[config.mk]
export PLATFORM = asap7
export DESIGN_NAME = mac_sequencer_flat
export DESIGN_NICKNAME = d
export VERILOG_FILES = /design/src/rtl/mac_sequencer_if.sv /design/src/rtl/mac_sequencer.sv /design/src/flat_wrapper.sv
export SDC_FILE = /design/constraint.sdc
export NUM_CORES = 1
export LEC_CHECK = 0
export BUFFER_PORTS_ARGS = -buffer_cell BUFx3_ASAP7_75t_R
export CORE_ASPECT_RATIO = 1.4
export CORE_MARGIN = 2
export CORE_UTILIZATION = 45
export CORNER = BC
export CTS_CLUSTER_SIZE = 24
export DETAILED_ROUTE_END_ITERATION = 12
export GPL_TIMING_DRIVEN = 0
export PLACE_DENSITY_LB_ADDON = 0.1
export SLEW_MARGIN = 20
export SYNTH_ARGS = -nofsm -noshare
export SYNTH_HDL_FRONTEND = slang
export SYNTH_SLANG_ARGS = --single-unit
[constraint.sdc]
# times in ps, capacitances in fF
create_clock -name clk -period 370 [get_ports clk]
set_input_delay 74 -clock clk [delete_from_list [all_inputs] [get_ports clk]]
set_output_delay 74 -clock clk [all_outputs]
set_load 2 [all_outputs]
[src/rtl/mac_sequencer_if.sv]
// mac_sequencer_if: operand stream, accumulator drive and result port of the MAC sequencer.
interface mac_sequencer_if #(
    parameter int DEPTH = 16
);
    localparam int AW = $clog2(DEPTH);
    logic          in_valid;
    logic          in_ready;
    logic [3:0]    in_a;
    logic [3:0]    in_b;
    logic          in_last;
    logic [3:0]    mac_a;
    logic [3:0]    mac_b;
    logic          mac_clken;
    logic          mac_clear;
    logic [7:0]    mac_result;
    logic          out_valid;
    logic          out_ready;
    logic [7:0]    out_result;
    logic [AW:0]   out_count;
    logic          busy;
    modport slave (
        input  in_valid, in_a, in_b, in_last, mac_result, out_ready,
        output in_ready, mac_a, mac_b, mac_clken, mac_clear, out_valid, out_result, out_count, busy
    );
    modport master (
        output in_valid, in_a, in_b, in_last, mac_result, out_ready,
        input  in_ready, mac_a, mac_b, mac_clken, mac_clear, out_valid, out_result, out_count, busy
    );
endinterface

[src/rtl/mac_sequencer.sv]
// mac_sequencer: buffers one operand vector, feeds it to the accumulator every other cycle, flushes and returns the dot product.
module mac_sequencer #(
    parameter int DEPTH = 16
) (
    input  logic           clk,
    input  logic           reset_n,
    mac_sequencer_if.slave bus
);
    localparam int AW = $clog2(DEPTH);
    typedef enum logic [2:0] {LOAD, ISSUE, GAP, FLUSH, FLUSH_GAP, HOLD} state_t;
    state_t        r_state;
    state_t        w_next;
    logic [7:0]    r_buf [DEPTH];
    logic [AW-1:0] r_wr_idx;
    logic [AW-1:0] r_rd_idx;
    logic [AW:0]   r_count;
    logic [AW:0]   r_out_count;
    logic [7:0]    r_out_result;
    logic [7:0]    w_pair;
    logic          w_accept;
    logic          w_close;
    logic          w_last_rd;
    assign w_accept  = (r_state == LOAD) && bus.in_valid;
    // A full buffer closes the vector regardless of in_last
    assign w_close   = bus.in_last || (r_count == (AW+1)'(DEPTH - 1));
    assign w_last_rd = ({1'b0, r_rd_idx} + (AW+1)'(1)) == r_count;
    assign w_pair    = r_buf[r_rd_idx];
    always_ff @(posedge clk) begin
        if (!reset_n)
            r_state <= LOAD;
        else
            r_state <= w_next;
    end
    always_comb begin
        w_next = r_state;
        case (r_state)
            LOAD:      w_next = (w_accept && w_close) ? ISSUE : LOAD;
            ISSUE:     w_next = GAP;
            GAP:       w_next = w_last_rd ? FLUSH : ISSUE;
            FLUSH:     w_next = FLUSH_GAP;
            FLUSH_GAP: w_next = HOLD;
            HOLD:      w_next = bus.out_ready ? LOAD : HOLD;
            default:   w_next = LOAD;
        endcase
    end
    always_ff @(posedge clk) begin
        if (w_accept)
            r_buf[r_wr_idx] <= {bus.in_a, bus.in_b};
    end
    always_ff @(posedge clk) begin
        if (!reset_n) begin
            r_wr_idx     <= '0;
            r_rd_idx     <= '0;
            r_count      <= '0;
            r_out_result <= '0;
            r_out_count  <= '0;
        end else begin
            if (w_accept) begin
                r_wr_idx <= r_wr_idx + AW'(1);
                r_count  <= r_count + (AW+1)'(1);
                r_rd_idx <= '0;
            end
            if (r_state == GAP && !w_last_rd)
                r_rd_idx <= r_rd_idx + AW'(1);
            if (r_state == FLUSH_GAP) begin
                r_out_result <= bus.mac_result;
                r_out_count  <= r_count;
            end
            if (r_state == HOLD && bus.out_ready) begin
                r_wr_idx <= '0;
                r_count  <= '0;
            end
        end
    end
    assign bus.in_ready   = r_state == LOAD;
    assign bus.mac_clken  = (r_state == ISSUE) || (r_state == FLUSH);
    assign bus.mac_a      = (r_state == ISSUE) ? w_pair[7:4] : 4'd0;
    assign bus.mac_b      = (r_state == ISSUE) ? w_pair[3:0] : 4'd0;
    assign bus.mac_clear  = (r_state == ISSUE) && (r_rd_idx == '0);
    assign bus.out_valid  = r_state == HOLD;
    assign bus.out_result = r_out_result;
    assign bus.out_count  = r_out_count;
    assign bus.busy       = r_state != LOAD;
endmodule

[src/flat_wrapper.sv]
// flat-port wrapper written by rule: the top's interface ports become plain ports
module mac_sequencer_flat 
#(
    parameter int DEPTH = 16
)
  (clk, reset_n, bus_in_valid, bus_in_a, bus_in_b, bus_in_last, bus_mac_result, bus_out_ready, bus_in_ready, bus_mac_a, bus_mac_b, bus_mac_clken, bus_mac_clear, bus_out_valid, bus_out_result, bus_out_count, bus_busy);
  mac_sequencer_if #(.DEPTH(DEPTH)) bus_i ();
  input  logic clk;
  input  logic reset_n;
  input wire logic [$bits(bus_i.in_valid)-1:0] bus_in_valid;
  input wire logic [$bits(bus_i.in_a)-1:0] bus_in_a;
  input wire logic [$bits(bus_i.in_b)-1:0] bus_in_b;
  input wire logic [$bits(bus_i.in_last)-1:0] bus_in_last;
  input wire logic [$bits(bus_i.mac_result)-1:0] bus_mac_result;
  input wire logic [$bits(bus_i.out_ready)-1:0] bus_out_ready;
  output wire logic [$bits(bus_i.in_ready)-1:0] bus_in_ready;
  output wire logic [$bits(bus_i.mac_a)-1:0] bus_mac_a;
  output wire logic [$bits(bus_i.mac_b)-1:0] bus_mac_b;
  output wire logic [$bits(bus_i.mac_clken)-1:0] bus_mac_clken;
  output wire logic [$bits(bus_i.mac_clear)-1:0] bus_mac_clear;
  output wire logic [$bits(bus_i.out_valid)-1:0] bus_out_valid;
  output wire logic [$bits(bus_i.out_result)-1:0] bus_out_result;
  output wire logic [$bits(bus_i.out_count)-1:0] bus_out_count;
  output wire logic [$bits(bus_i.busy)-1:0] bus_busy;
  assign bus_i.in_valid = bus_in_valid;
  assign bus_i.in_a = bus_in_a;
  assign bus_i.in_b = bus_in_b;
  assign bus_i.in_last = bus_in_last;
  assign bus_i.mac_result = bus_mac_result;
  assign bus_i.out_ready = bus_out_ready;
  assign bus_in_ready = bus_i.in_ready;
  assign bus_mac_a = bus_i.mac_a;
  assign bus_mac_b = bus_i.mac_b;
  assign bus_mac_clken = bus_i.mac_clken;
  assign bus_mac_clear = bus_i.mac_clear;
  assign bus_out_valid = bus_i.out_valid;
  assign bus_out_result = bus_i.out_result;
  assign bus_out_count = bus_i.out_count;
  assign bus_busy = bus_i.busy;
  mac_sequencer #(.DEPTH(DEPTH)) u_core (.clk(clk), .reset_n(reset_n), .bus(bus_i));
endmodule
=== Yosys cells after proc, flatten, opt, wreduce, memory -nomap -nowiden ===
Memory sizes are Yosys's and may differ from the RTL's. A register that Yosys moved wholly into a read port is not among the register bits.
Index checks and enable logic that the tools add are counted.
Widths: inputs -> output; s select.

* Register bits after elaboration: 29
* Bits in writable memories: 128
* Bits of input ports: 21
* Memories: 1

* Add/subtract/negate cells: 4
* Equality and inequality tests: 7
* Multiplexer cells: 12
* Bitwise operators: 1
* Reductions and logical operators: 13

{| class="wikitable"
|+ Memories
! memory !! depth !! width !! rd ports !! clocked after memory_dff !! write ports !! RTL line !! text
|-
| u_core.r_buf || 16 || 8 || 1 || 1 || 1 || mac_sequencer.sv:13 || <nowiki>logic [7:0] r_buf [DEPTH];</nowiki>
|}

{| class="wikitable"
|+ Operators with widths
! kind !! count
|-
| $mux 4 || 6
|-
| $pmux 3 s6 || 1
|-
| $add 4x1->4 const B || 2
|-
| $eq 3x2->1 const B || 2
|-
| $eq 3x3->1 const B || 2
|-
| $add 4x1->5 const B || 1
|-
| $add 5x1->5 const B || 1
|-
| $eq 5x4->1 const B || 1
|-
| $eq 5x5->1 || 1
|-
| $logic_and 1x1->1 || 5
|-
| $logic_not 4->1 || 1
|-
| $eq 3x1->1 const B || 1
|-
| $logic_not 3->1 || 1
|-
| $mux 1 || 3
|-
| $mux 3 || 1
|-
| $reduce_bool 3->1 || 1
|-
| $logic_or 1x1->1 || 2
|-
| $mux 2 || 1
|-
| $reduce_bool 2->1 || 1
|-
| $reduce_or 2->1 || 1
|-
| $logic_not 1->1 || 1
|-
| $not 1->1 || 1
|}

=== Longest topological paths before layout ===
Gate-level depths: netlist of run 1.

* Depth in word-level cells: 7
* Depth in mapped cells: 8
* Mapped depth without buffers: 5

=== Worst setup path after synthesis of run 1 ===
No wires, ideal clock.

* Path kind: reg-to-output
* Start point: register (tool-made name)
* End point: output port bus_mac_a[0]
* Arrival: 180.4 ps
* Data required time: 296.0 ps
* Path slack: 115.6 ps
* Stages on the path, launching flop included: 8
* Buffers on the path: 2
* Cell sequence: DFFHQNx1 BUFx2 BUFx2 NAND2x1 OA211x2 OR3x1 AND3x1 OA21x2

{| class="wikitable"
|+ RTL lines
! element !! RTL line !! text
|-
| to (decl) || flat_wrapper.sv:17 || <nowiki>output wire logic [$bits(bus_i.mac_a)-1:0] bus_mac_a;</nowiki>
|}

==> results.ini, run 1 <==
[setup_path]
worstReg2RegEnd=u_core.r_buf[8][6]$_DFFE_PP_
r2r_start=u_core.r_state[2]$_SDFF_PN0_
worst_r2r_path_depth=8
critPathLaunchType=register
critPathMaxFanout=10
reg2reg_slack_ps=157
critPathArrivalTime_ps=286
path_class=register to output port
cp-end-kind=output port
cp.required_ps=296

[drt]
vias=7899
drt-m2-wl_mm=1.04
postRouteAntennaNets=0
vias_per_cell=7.08
drc_errors=0
avgRoutedWirePerCell_um=2.50
wl_m3_mm=1.48
detail_route.wirelength_mm=2.79
initialDrtViolationCount=138
dr_wl_m4_um=198
drt_first_pass_iters=4

[finish]
antenna_cells=0
area_growth_pct=13.4
fill_cells=1319
final_nets=986
multi_input_area_um2=57.5
drive_gt1_share_pct=33.9
final_cell_area_um2=130
mostFrequentLayoutCells=DFFHQNx1 (161), NAND2x1 (107), AO21x1 (103)
ff_latch_area_um2=46.9
layout_commonest_cell=DFFHQNx1

[die]
core-area_um2=249
die_height_um=22.9
io_pins=47
initial_core_util_pct=45.8
dieArea_um2=399
rows=69
die_w_um=17.5

[clock_network]
cts.sinks=161
ctsHtreeMaxLevel=4
ctsResizeCount=0
hold_buffers=0
insertion_delay_ps=64
postCtsSetupBuffers=0
cts.clk_slew.worst_paths_ps=14
cts_buffers=17
cts_tree=done
clockBufferDepth=2
root_buffer=BUFx4

[grt]
grt_overflow=0
grt_use_total_pct=8.39
grt_max_degree=17
grt_pass1_wl_mm=4.15
grt_pass1_vias=7222

[synthesis]
syn_nets=921
synthDistinctLibCells=38
yosys_warnings=1
synth_seq_area_share_pct=41.1
synth_seq_cells=161
netlist_instances=900
synthArstFlopShare_pct=0
syn_area_um2=114
synth-main-ff-cell=DFFHQNx1
synth.avg_cell_area_um2=0.127

[sta]
max_freq_mhz=2780
max_slew_margin_pct=82.6
fin_skew_ps=3.72
rsz0062_at_grt=false
maxSlewViolCount=0
worst-slew-pin-transition_ps=55.8
period_share_pct=97.4
period_minus_slack_ps=360
tns_ps=0
setup_viol=0
hold_viol=0

[power]
cellPowerDensity_nw_per_um2=14700
p_leak_nw=91.5
power_mw=1.90
peakVddDrop_v=0.00444

[job]
drv_cap=0

[placement]
gp_congestion=0.602
dp_hpwl_mm=2.07
port_buffers=46
post_dp_cell_area_um2=122

[outcome]
status=finished clean

[hold_path]
holdPathEnd=u_core.bus.out_result[6]$_SDFFE_PN0P_
hold_depth=2
hold_class=primary input to register
min_from=bus_mac_result[6]

-- flip-flops by register name, summed over array words and instances (netlist names), named ones only --
name / flops
u_core.r_count: 5
u_core.bus.out_count: 5
u_core.r_buf: 128
u_core.bus.out_result: 8
u_core.r_wr_idx: 4
u_core.r_rd_idx: 4
u_core.r_state: 3
-- per-stage QoR --
| stage | cells | util (%) | hold slack [ps] | worst slack [ps] |
|---|---|---|---|---|
| 2_1_floorplan | 900 | - | 43.6 | 116 |
| 3_3_place_gp | 1084 | 49.0 | 44.5 | 76.9 |
| 3_5_place_dp | 1084 | 49.0 | 44.5 | 77.5 |
| 4_1_cts | 1116 | 52.0 | 26.2 | 8.04 |
| 5_1_grt | 1116 | 52.0 | 24.5 | 0.0351 |
| 6_report | 1116 | 52.0 | 27.8 | 9.79 |
-- power by group --
group	total, mW	internal, mW	switching [mW]
sequential	0.815	0.772	0.0430
combinational	0.307	0.176	0.131
clock	0.780	0.492	0.287
-- synth_stat cells (2+ instances only) --
master    number  area [µm²]
AOI22x1        2       0.292
OR3x1         33        2.89
AND4x1         6       0.612
OA21x2        49        5.00
BUFx6f        13        1.90
INVx1         94        4.11
OA211x2       82        9.56
AOI21x1        2       0.233
NAND2x2        3       0.437
AO21x2        10        1.02
XNOR2x2        4       0.642
AND3x1        24        2.10
AND2x2        19        1.66
OR2x2          2       0.175
AND2x4        11        1.60
OR3x2          5       0.510
NAND3x1        2       0.321
OR4x1          5       0.510
NAND2x1      107        9.36
AO21x1       103        9.01
BUFx3          5       0.437
BUFx4f         3       0.350
NOR2x1        91        7.96
OAI21x1        8       0.933
NOR3x1         3       0.481
AND5x1         3       0.350
BUFx2         38        2.77
AND3x4         3       0.612
DFFHQNx1     161        46.9
-- metal layers --
metal | track usage [%] | share of wire (%) | vias up
M3 | 18.5 | 53 | 311
M6 | 0 | 0 | 0
M7 | 0 | 0 | -
M2 | 17.1 | 37 | 4390
M5 | 2.03 | 2.4 | 0
M1 | - | - | 3145
M4 | 2.71 | 7.1 | 53
-- worst max path at each step --
stage | from | to | slack, ps | cells past startpoint
after global placement | register | bus_mac_b[0] | 77 | 8
final | register | bus_mac_a[0] | 10 | 8
after floorplan | register | bus_mac_a[0] | 116 | 7
after CTS | register | bus_mac_a[3] | 8 | 8
after global routing | register | bus_mac_a[1] | 0.04 | 8
after detailed placement | register | bus_mac_b[2] | 78 | 8
-- worst max-delay path: stages, from the launching register on --
cell,delay (ps)
DFFHQNx1,45
BUFx2,29
BUFx2,29
INVx1,29
AO21x1,23
OAI21x1,8
OA211x2,24
OA21x2,17
BUFx3,14
-- layout make-up --
class | instances | share of cell area (%)
inverters | 94 | 3.17
clock inverters | 7 | 0.889
plain buffers | 60 | 4.41
flip-flops and latches | 161 | 36.2
clock buffers | 25 | 4.74
multi-input cells | 585 | 44.4
well taps | 138 | 3.10
repair buffers | 46 | 3.10
-- kinds of logic after synthesis --
family / synth area share, %
AO/OA/AOI/OAI: 23.4
buffers and inverters: 8.60
XOR/XNOR: 0.702
flip-flops: 41.1
AND/OR/NAND/NOR: 26.2
(Power assumes the default switching activity.)
==> inputs of run 2 (changes only) <==
--- a/config.mk
+++ b/config.mk
@@ -5,7 +5,7 @@
 export SDC_FILE = /design/constraint.sdc
 export NUM_CORES = 1
 export LEC_CHECK = 0
-export BUFFER_PORTS_ARGS = -buffer_cell BUFx3_ASAP7_75t_R
+export BUFFER_PORTS_ARGS = -buffer_cell BUFx2_ASAP7_75t_R
 export CORE_ASPECT_RATIO = 1.4
 export CORE_MARGIN = 2
 export CORE_UTILIZATION = 45
==> run 2 against run 1 <==
- final area down 1.8%
- cell count about the same
- clock-buffer cell count rose by 1
- sequential share of layout area grew 0.68 points
- first-iteration DRC count grew 24%
- via count up 0.68%
- setup slack gained 1.4 ps
- register-to-register slack hardly changed
- critical endpoint is now bus_mac_a[3]
- largest power group unchanged
==> results.ini, run 2 (same netlist as run 1, synthesis figures left out) <==
[setup_path]
worst_path_largest_cell_delay_ps=46  ; was 45 ps
critPathMaxFanout=10  ; unchanged
cp-end-kind=output port  ; unchanged
cp_common_cell=BUFx2  ; unchanged
worst_r2r_path_depth=8  ; unchanged
cpMaxStageDelayCell=DFFHQNx1  ; unchanged
cp.required_ps=296  ; about the same
critPathArrivalTime_ps=285  ; was 286 ps
worstReg2RegEnd=u_core.r_buf[8][7]$_DFFE_PP_  ; was u_core.r_buf[8][6]$_DFFE_PP_
path_cells=BUFx2 > BUFx2 > NAND2x1 > OA211x2 > OR3x1 > AND3x1 > OA21x2 > BUFx2  ; was BUFx2 > BUFx2 > INVx1 > AO21x1 > OAI21x1 > OA211x2 > OA21x2 > BUFx3
reg2reg_slack_ps=157  ; about the same
critPathLaunchType=register  ; unchanged
r2r_start=u_core.r_state[2]$_SDFF_PN0_  ; unchanged
path_class=register to output port  ; unchanged

[hold_path]
hold_depth=2  ; unchanged
hold_class=primary input to register  ; unchanged
holdPathEnd=u_core.bus.out_result[1]$_SDFFE_PN0P_  ; was u_core.bus.out_result[6]$_SDFFE_PN0P_
min_from=bus_mac_result[1]  ; was bus_mac_result[6]

[drt]
vias=7953  ; was 7899
drt_first_pass_iters=3  ; was 4
postRouteAntennaNets=0  ; unchanged
avgRoutedWirePerCell_um=2.50  ; about the same
dr_wl_m4_um=206  ; was 198 µm
drt-m2-wl_mm=1.04  ; about the same
initialDrtViolationCount=171  ; was 138
drc_errors=0  ; unchanged
detail_route.wirelength_mm=2.79  ; about the same
wl_m3_mm=1.52  ; was 1.48 mm
vias_per_cell=7.13  ; was 7.08

[outcome]
status=finished clean  ; unchanged

[placement]
dp_hpwl_mm=2.07  ; about the same
dp_cells=1084  ; unchanged
gp_congestion=0.588  ; was 0.602
port_buffers=46  ; unchanged

[finish]
antenna_cells=0  ; unchanged
fin_util_pct=51.0  ; was 52.0%
layout_commonest_cell=DFFHQNx1  ; unchanged
ff_latch_area_um2=46.9  ; unchanged
fill_cells=1369  ; was 1319
mostFrequentLayoutCells=DFFHQNx1 (161), NAND2x1 (107), AO21x1 (103)  ; unchanged
largest_register_ffs=128  ; unchanged
drive_gt1_share_pct=34.0  ; was 33.9%
final_nets=986  ; unchanged
max_flop_register=u_core.r_buf  ; unchanged
layout.cells.non_filler=1115  ; was 1116
multi_input_area_um2=57.5  ; unchanged
area_growth_pct=11.3  ; was 13.4%

[sta]
tns_ps=0  ; unchanged
period_share_pct=97.0  ; was 97.4%
period_minus_slack_ps=359  ; was 360 ps
maxSlewViolCount=0  ; unchanged
fin_hold_ws_ps=29.8  ; was 27.8 ps
fin_skew_ps=3.71  ; was 3.72 ps
max_slew_margin_pct=81.7  ; was 82.6%
worst-slew-pin-transition_ps=58.4  ; was 55.8 ps
max_freq_mhz=2790  ; was 2780 MHz
setup_viol=0  ; unchanged
hold_viol=0  ; unchanged

[clock_network]
clockBufferDepth=2  ; unchanged
root_buffer=BUFx4  ; unchanged
ctsHtreeMaxLevel=4  ; unchanged
insertion_delay_ps=63  ; was 64 ps
cts.clk_slew.worst_paths_ps=13  ; was 14 ps
cts.sinks=161  ; unchanged
cts_buffers=17  ; unchanged
hold_buffers=0  ; unchanged
cts_tree=done  ; unchanged

[grt]
grt_overflow=0  ; unchanged
grt_pass1_vias=7015  ; was 7222
grt_max_degree=17  ; unchanged
grt_pass1_wl_mm=4.11  ; was 4.15 mm
grt_use_total_pct=8.36  ; was 8.39%

[power]
power_mw=1.77  ; was 1.90 mW
p_leak_nw=88.8  ; was 91.5 nW
peakVddDrop_v=0.00416  ; was 0.00444 V
cellPowerDensity_nw_per_um2=13900  ; was 14700 nW/µm²

[job]
drv_cap=0  ; unchanged

[die]
die_height_um=22.9  ; unchanged
core-area_um2=249  ; unchanged
dieArea_um2=399  ; unchanged
io_pins=47  ; unchanged
rows=69  ; unchanged
initial_core_util_pct=45.8  ; unchanged
die_w_um=17.5  ; unchanged

## run 2: changes by cell type in the layout (fill, tap and decap cells not counted), moves of 2 or more
cell / previous run / this run
BUFx2: 38 / 85
BUFx3: 51 / 6
BUFx24: 5 / 1
INVx3: 0 / 3
INVx5: 5 / 2
BUFx12: 2 / 4
CKINVDCx5p33: 2 / 0
## run 2: layout make-up
cell class | count | area share (%)
Buffer | 60 | 4.50
Clock buffer | 26 | 4.02
Clock inverter | 5 | 0.332
Inverter | 94 | 3.24
Multi-Input combinational cell | 585 | 45.2
Sequential cell | 161 | 36.9
Tap cell | 138 | 3.16
Timing Repair Buffer | 46 | 2.64
## run 2: worst max-delay path by stage
stage | to | slack, ps | from | depth (start not counted)
global placement | bus_mac_a[1] | 75 | register | 8
global route | bus_mac_a[3] | -0.002 | register | 8
CTS | bus_mac_b[2] | 5 | register | 8
finish | bus_mac_a[3] | 11 | register | 8
detailed placement | bus_mac_b[2] | 74 | register | 8
floorplan | bus_mac_a[0] | 116 | register | 7
## run 2: worst max-delay path: cells and delay by family (launching register included)
kind,cells,cell delay (ps)
AOI/OAI and AO/OA,2,47
and+or+nand+nor,3,47
DFF,1,46
buffers and inverters,3,79
## run 2: per-stage QoR
step	worst slack (ps)	instance area (µm²)
3_3_place_gp	75.0	122
5_1_grt	-0.00192	127
3_5_place_dp	74.3	122
4_1_cts	4.66	127
6_report	11.2	127
2_1_floorplan	116	114
## run 2: timing repair
item	4_1_cts	5_1_grt
setup buffers	0	0
gates resized for setup	0	2
endpoints found under the setup margin	0	8
## run 2: report_power, final
| group | internal, mW | switching (mW) | total [mW] |
|---|---|---|---|
| combinational | 0.172 | 0.131 | 0.303 |
| clock | 0.391 | 0.261 | 0.652 |
| sequential | 0.773 | 0.0431 | 0.816 |
## run 2: per-layer routing
metal  part of all wire, %  vias up  global-route usage, %
M5                     1.2        0                   1.52
M3                      54      323                   18.7
M4                     7.4       23                   2.92
M7                       0        -                      0
M1                       -     3144                      -
M2                      37     4463                   17.0
M6                       0        0                      0
==> inputs of run 3 (changes only) <==
--- a/config.mk
+++ b/config.mk
@@ -10,6 +10,7 @@
 export CORE_MARGIN = 2
 export CORE_UTILIZATION = 45
 export CORNER = BC
+export CTS_CLUSTER_DIAMETER = 5
 export CTS_CLUSTER_SIZE = 24
 export DETAILED_ROUTE_END_ITERATION = 12
 export GPL_TIMING_DRIVEN = 0
==> constraint.sdc (replaced) <==
# times in ps, capacitances in fF
create_clock -name clk -period 405 [get_ports clk]
set_input_delay 81 -clock clk [delete_from_list [all_inputs] [get_ports clk]]
set_output_delay 81 -clock clk [all_outputs]
set_load 2 [all_outputs]
==> run 3 against run 2 <==
- clock skew up 0.33 ps
- worst hold slack improved by 7.2 ps
- clock power fell by 8.4%
- largest cell class unchanged
==> results.ini, run 3 (same netlist as run 1, synthesis figures left out) <==
[drt]
topRoutingLayerUsed=M5  ; unchanged
dr_wl_m4_um=215  ; was 206 µm
vias_per_cell=7.12  ; was 7.13
vias=7942  ; was 7953
detail_route.wirelength_mm=2.79  ; about the same
avgRoutedWirePerCell_um=2.50  ; about the same
drt_first_pass_iters=4  ; was 3
drc_errors=0  ; unchanged
drt-m2-wl_mm=1.03  ; was 1.04 mm
wl_m3_mm=1.51  ; was 1.52 mm
initialDrtViolationCount=158  ; was 171
postRouteAntennaNets=0  ; unchanged

[grt]
grt_max_degree=17  ; unchanged
grt_overflow=0  ; unchanged
grt_use_total_pct=8.36  ; unchanged
grt_pass1_vias=7015  ; unchanged
grt_pass1_wl_mm=4.11  ; unchanged

[hold_path]
holdPathEnd=u_core.bus.out_result[1]$_SDFFE_PN0P_  ; unchanged
min_from=bus_mac_result[1]  ; unchanged
hold_depth=2  ; unchanged
hold_class=primary input to register  ; unchanged

[sta]
worst-slew-pin-transition_ps=58.9  ; was 58.4 ps
maxSlewViolCount=0  ; unchanged
hold_viol=0  ; unchanged
period_minus_slack_ps=369
max_freq_mhz=2710
fin_skew_ps=4.04  ; was 3.71 ps
rsz0062_at_grt=false
max_slew_margin_pct=81.6  ; was 81.7%
tns_ps=0  ; unchanged
setup_viol=0  ; unchanged
period_share_pct=91.1

[setup_path]
critPathMaxFanout=10  ; unchanged
reg2reg_slack_ps=193  ; was 157 ps
path_class=register to output port  ; unchanged
cp-end-kind=output port  ; unchanged
r2r_start=u_core.r_state[1]$_SDFF_PN0_  ; was u_core.r_state[2]$_SDFF_PN0_
worst_r2r_path_depth=8  ; unchanged
critPathArrivalTime_ps=288  ; was 285 ps
cp.required_ps=324  ; was 296 ps
worst_path_largest_cell_delay_ps=45  ; was 46 ps
cpMaxStageDelayCell=DFFHQNx1  ; unchanged
cp_common_cell=BUFx2  ; unchanged
worstReg2RegEnd=u_core.r_buf[8][6]$_DFFE_PP_  ; was u_core.r_buf[8][7]$_DFFE_PP_
path_cells=BUFx2 > BUFx2 > INVx1 > AO21x1 > OAI21x1 > OA211x2 > OA21x2 > BUFx2  ; was BUFx2 > BUFx2 > NAND2x1 > OA211x2 > OR3x1 > AND3x1 > OA21x2 > BUFx2
critPathLaunchType=register  ; unchanged

[outcome]
status=finished clean  ; unchanged

[die]
core-area_um2=249  ; unchanged
die_w_um=17.5  ; unchanged
initial_core_util_pct=45.8  ; unchanged
io_pins=47  ; unchanged
die_height_um=22.9  ; unchanged
dieArea_um2=399  ; unchanged
rows=69  ; unchanged

[clock_network]
insertion_delay_ps=63  ; about the same
ctsResizeCount=0  ; unchanged
cts_buffers=17  ; unchanged
root_buffer=BUFx4  ; unchanged
cts_tree=done  ; unchanged
hold_buffers=0  ; unchanged
cts.clk_slew.worst_paths_ps=13  ; about the same
ctsHtreeMaxLevel=4  ; unchanged
clockBufferDepth=2  ; unchanged
postCtsSetupBuffers=0  ; unchanged
cts.sinks=161  ; unchanged

[finish]
final_nets=986  ; unchanged
antenna_cells=0  ; unchanged
mostFrequentLayoutCells=DFFHQNx1 (161), NAND2x1 (107), AO21x1 (103)  ; unchanged
layout_commonest_cell=DFFHQNx1  ; unchanged
largest_register_ffs=128  ; unchanged
layout.cells.non_filler=1115  ; unchanged
max_flop_register=u_core.r_buf  ; unchanged
area_growth_pct=11.3  ; about the same
drive_gt1_share_pct=33.9  ; was 34.0%

[placement]
gp_congestion=0.588  ; unchanged
port_buffers=46  ; unchanged
dp_cells=1084  ; unchanged
dp_hpwl_mm=2.07  ; unchanged

[power]
p_leak_nw=88.8  ; about the same
peakVddDrop_v=0.00380  ; was 0.00416 V
cellPowerDensity_nw_per_um2=12700  ; was 13900 nW/µm²
power_mw=1.62  ; was 1.77 mW

[job]
drv_cap=0  ; unchanged

[run 3: cell count changes in the layout (fill, tap and decap cells not counted)]
cell | previous run | this run
BUFx2 | 85 | 86
INVx1 | 93 | 94
INVx2 | 1 | 0
BUFx3 | 6 | 5
[run 3: metrics by stage]
step                      hold slack [ps]  setup WS [ps]  utilization (%)  cell area (µm²)
after floorplan                      43.6            144                -              114
after global placement               44.5            103             48.8              122
after detailed placement             44.7            102             48.8              122
after CTS                            34.2           32.7             51.0              127
after global routing                 33.2           22.8             51.0              127
final                                37.0           36.1             51.0              127
[run 3: per-layer routing]
layer  vias to the layer above  GRT usage (%)
M1                        3144              -
M3                         329           18.7
M7                           -              0
M5                           0           1.52
M4                          27           2.92
M2                        4442           17.0
M6                           0              0
[run 3: layout make-up]
class | count | area (µm²)
Sequential cell | 161 | 46.9
Fill cell | 1364 | 122
Clock inverter | 5 | 0.423
Inverter | 94 | 4.11
Timing Repair Buffer | 46 | 3.35
Tap cell | 138 | 4.02
Clock buffer | 26 | 5.12
Buffer | 60 | 5.72
Multi-Input combinational cell | 585 | 57.5
[run 3: worst max path at each step]
stage                  start      endpoint  slack [ps]
floorplan           register  bus_mac_a[0]         144
global route        register  bus_mac_a[1]          23
finish              register  bus_mac_a[1]          36
global placement    register  bus_mac_a[1]         103
detailed placement  register  bus_mac_b[2]         102
CTS                 register  bus_mac_b[2]          33
[run 3: worst max-delay path, delay by kind of cell, from the launching register on]
kind / cells / cell delay [ps]
buf+inv: 4 / 102
compound gates: 4 / 72
flops: 1 / 45
[run 3: power breakdown]
part	switching [mW]	internal (mW)
Sequential	0.0393	0.706
Clock	0.240	0.357
Combinational	0.120	0.157
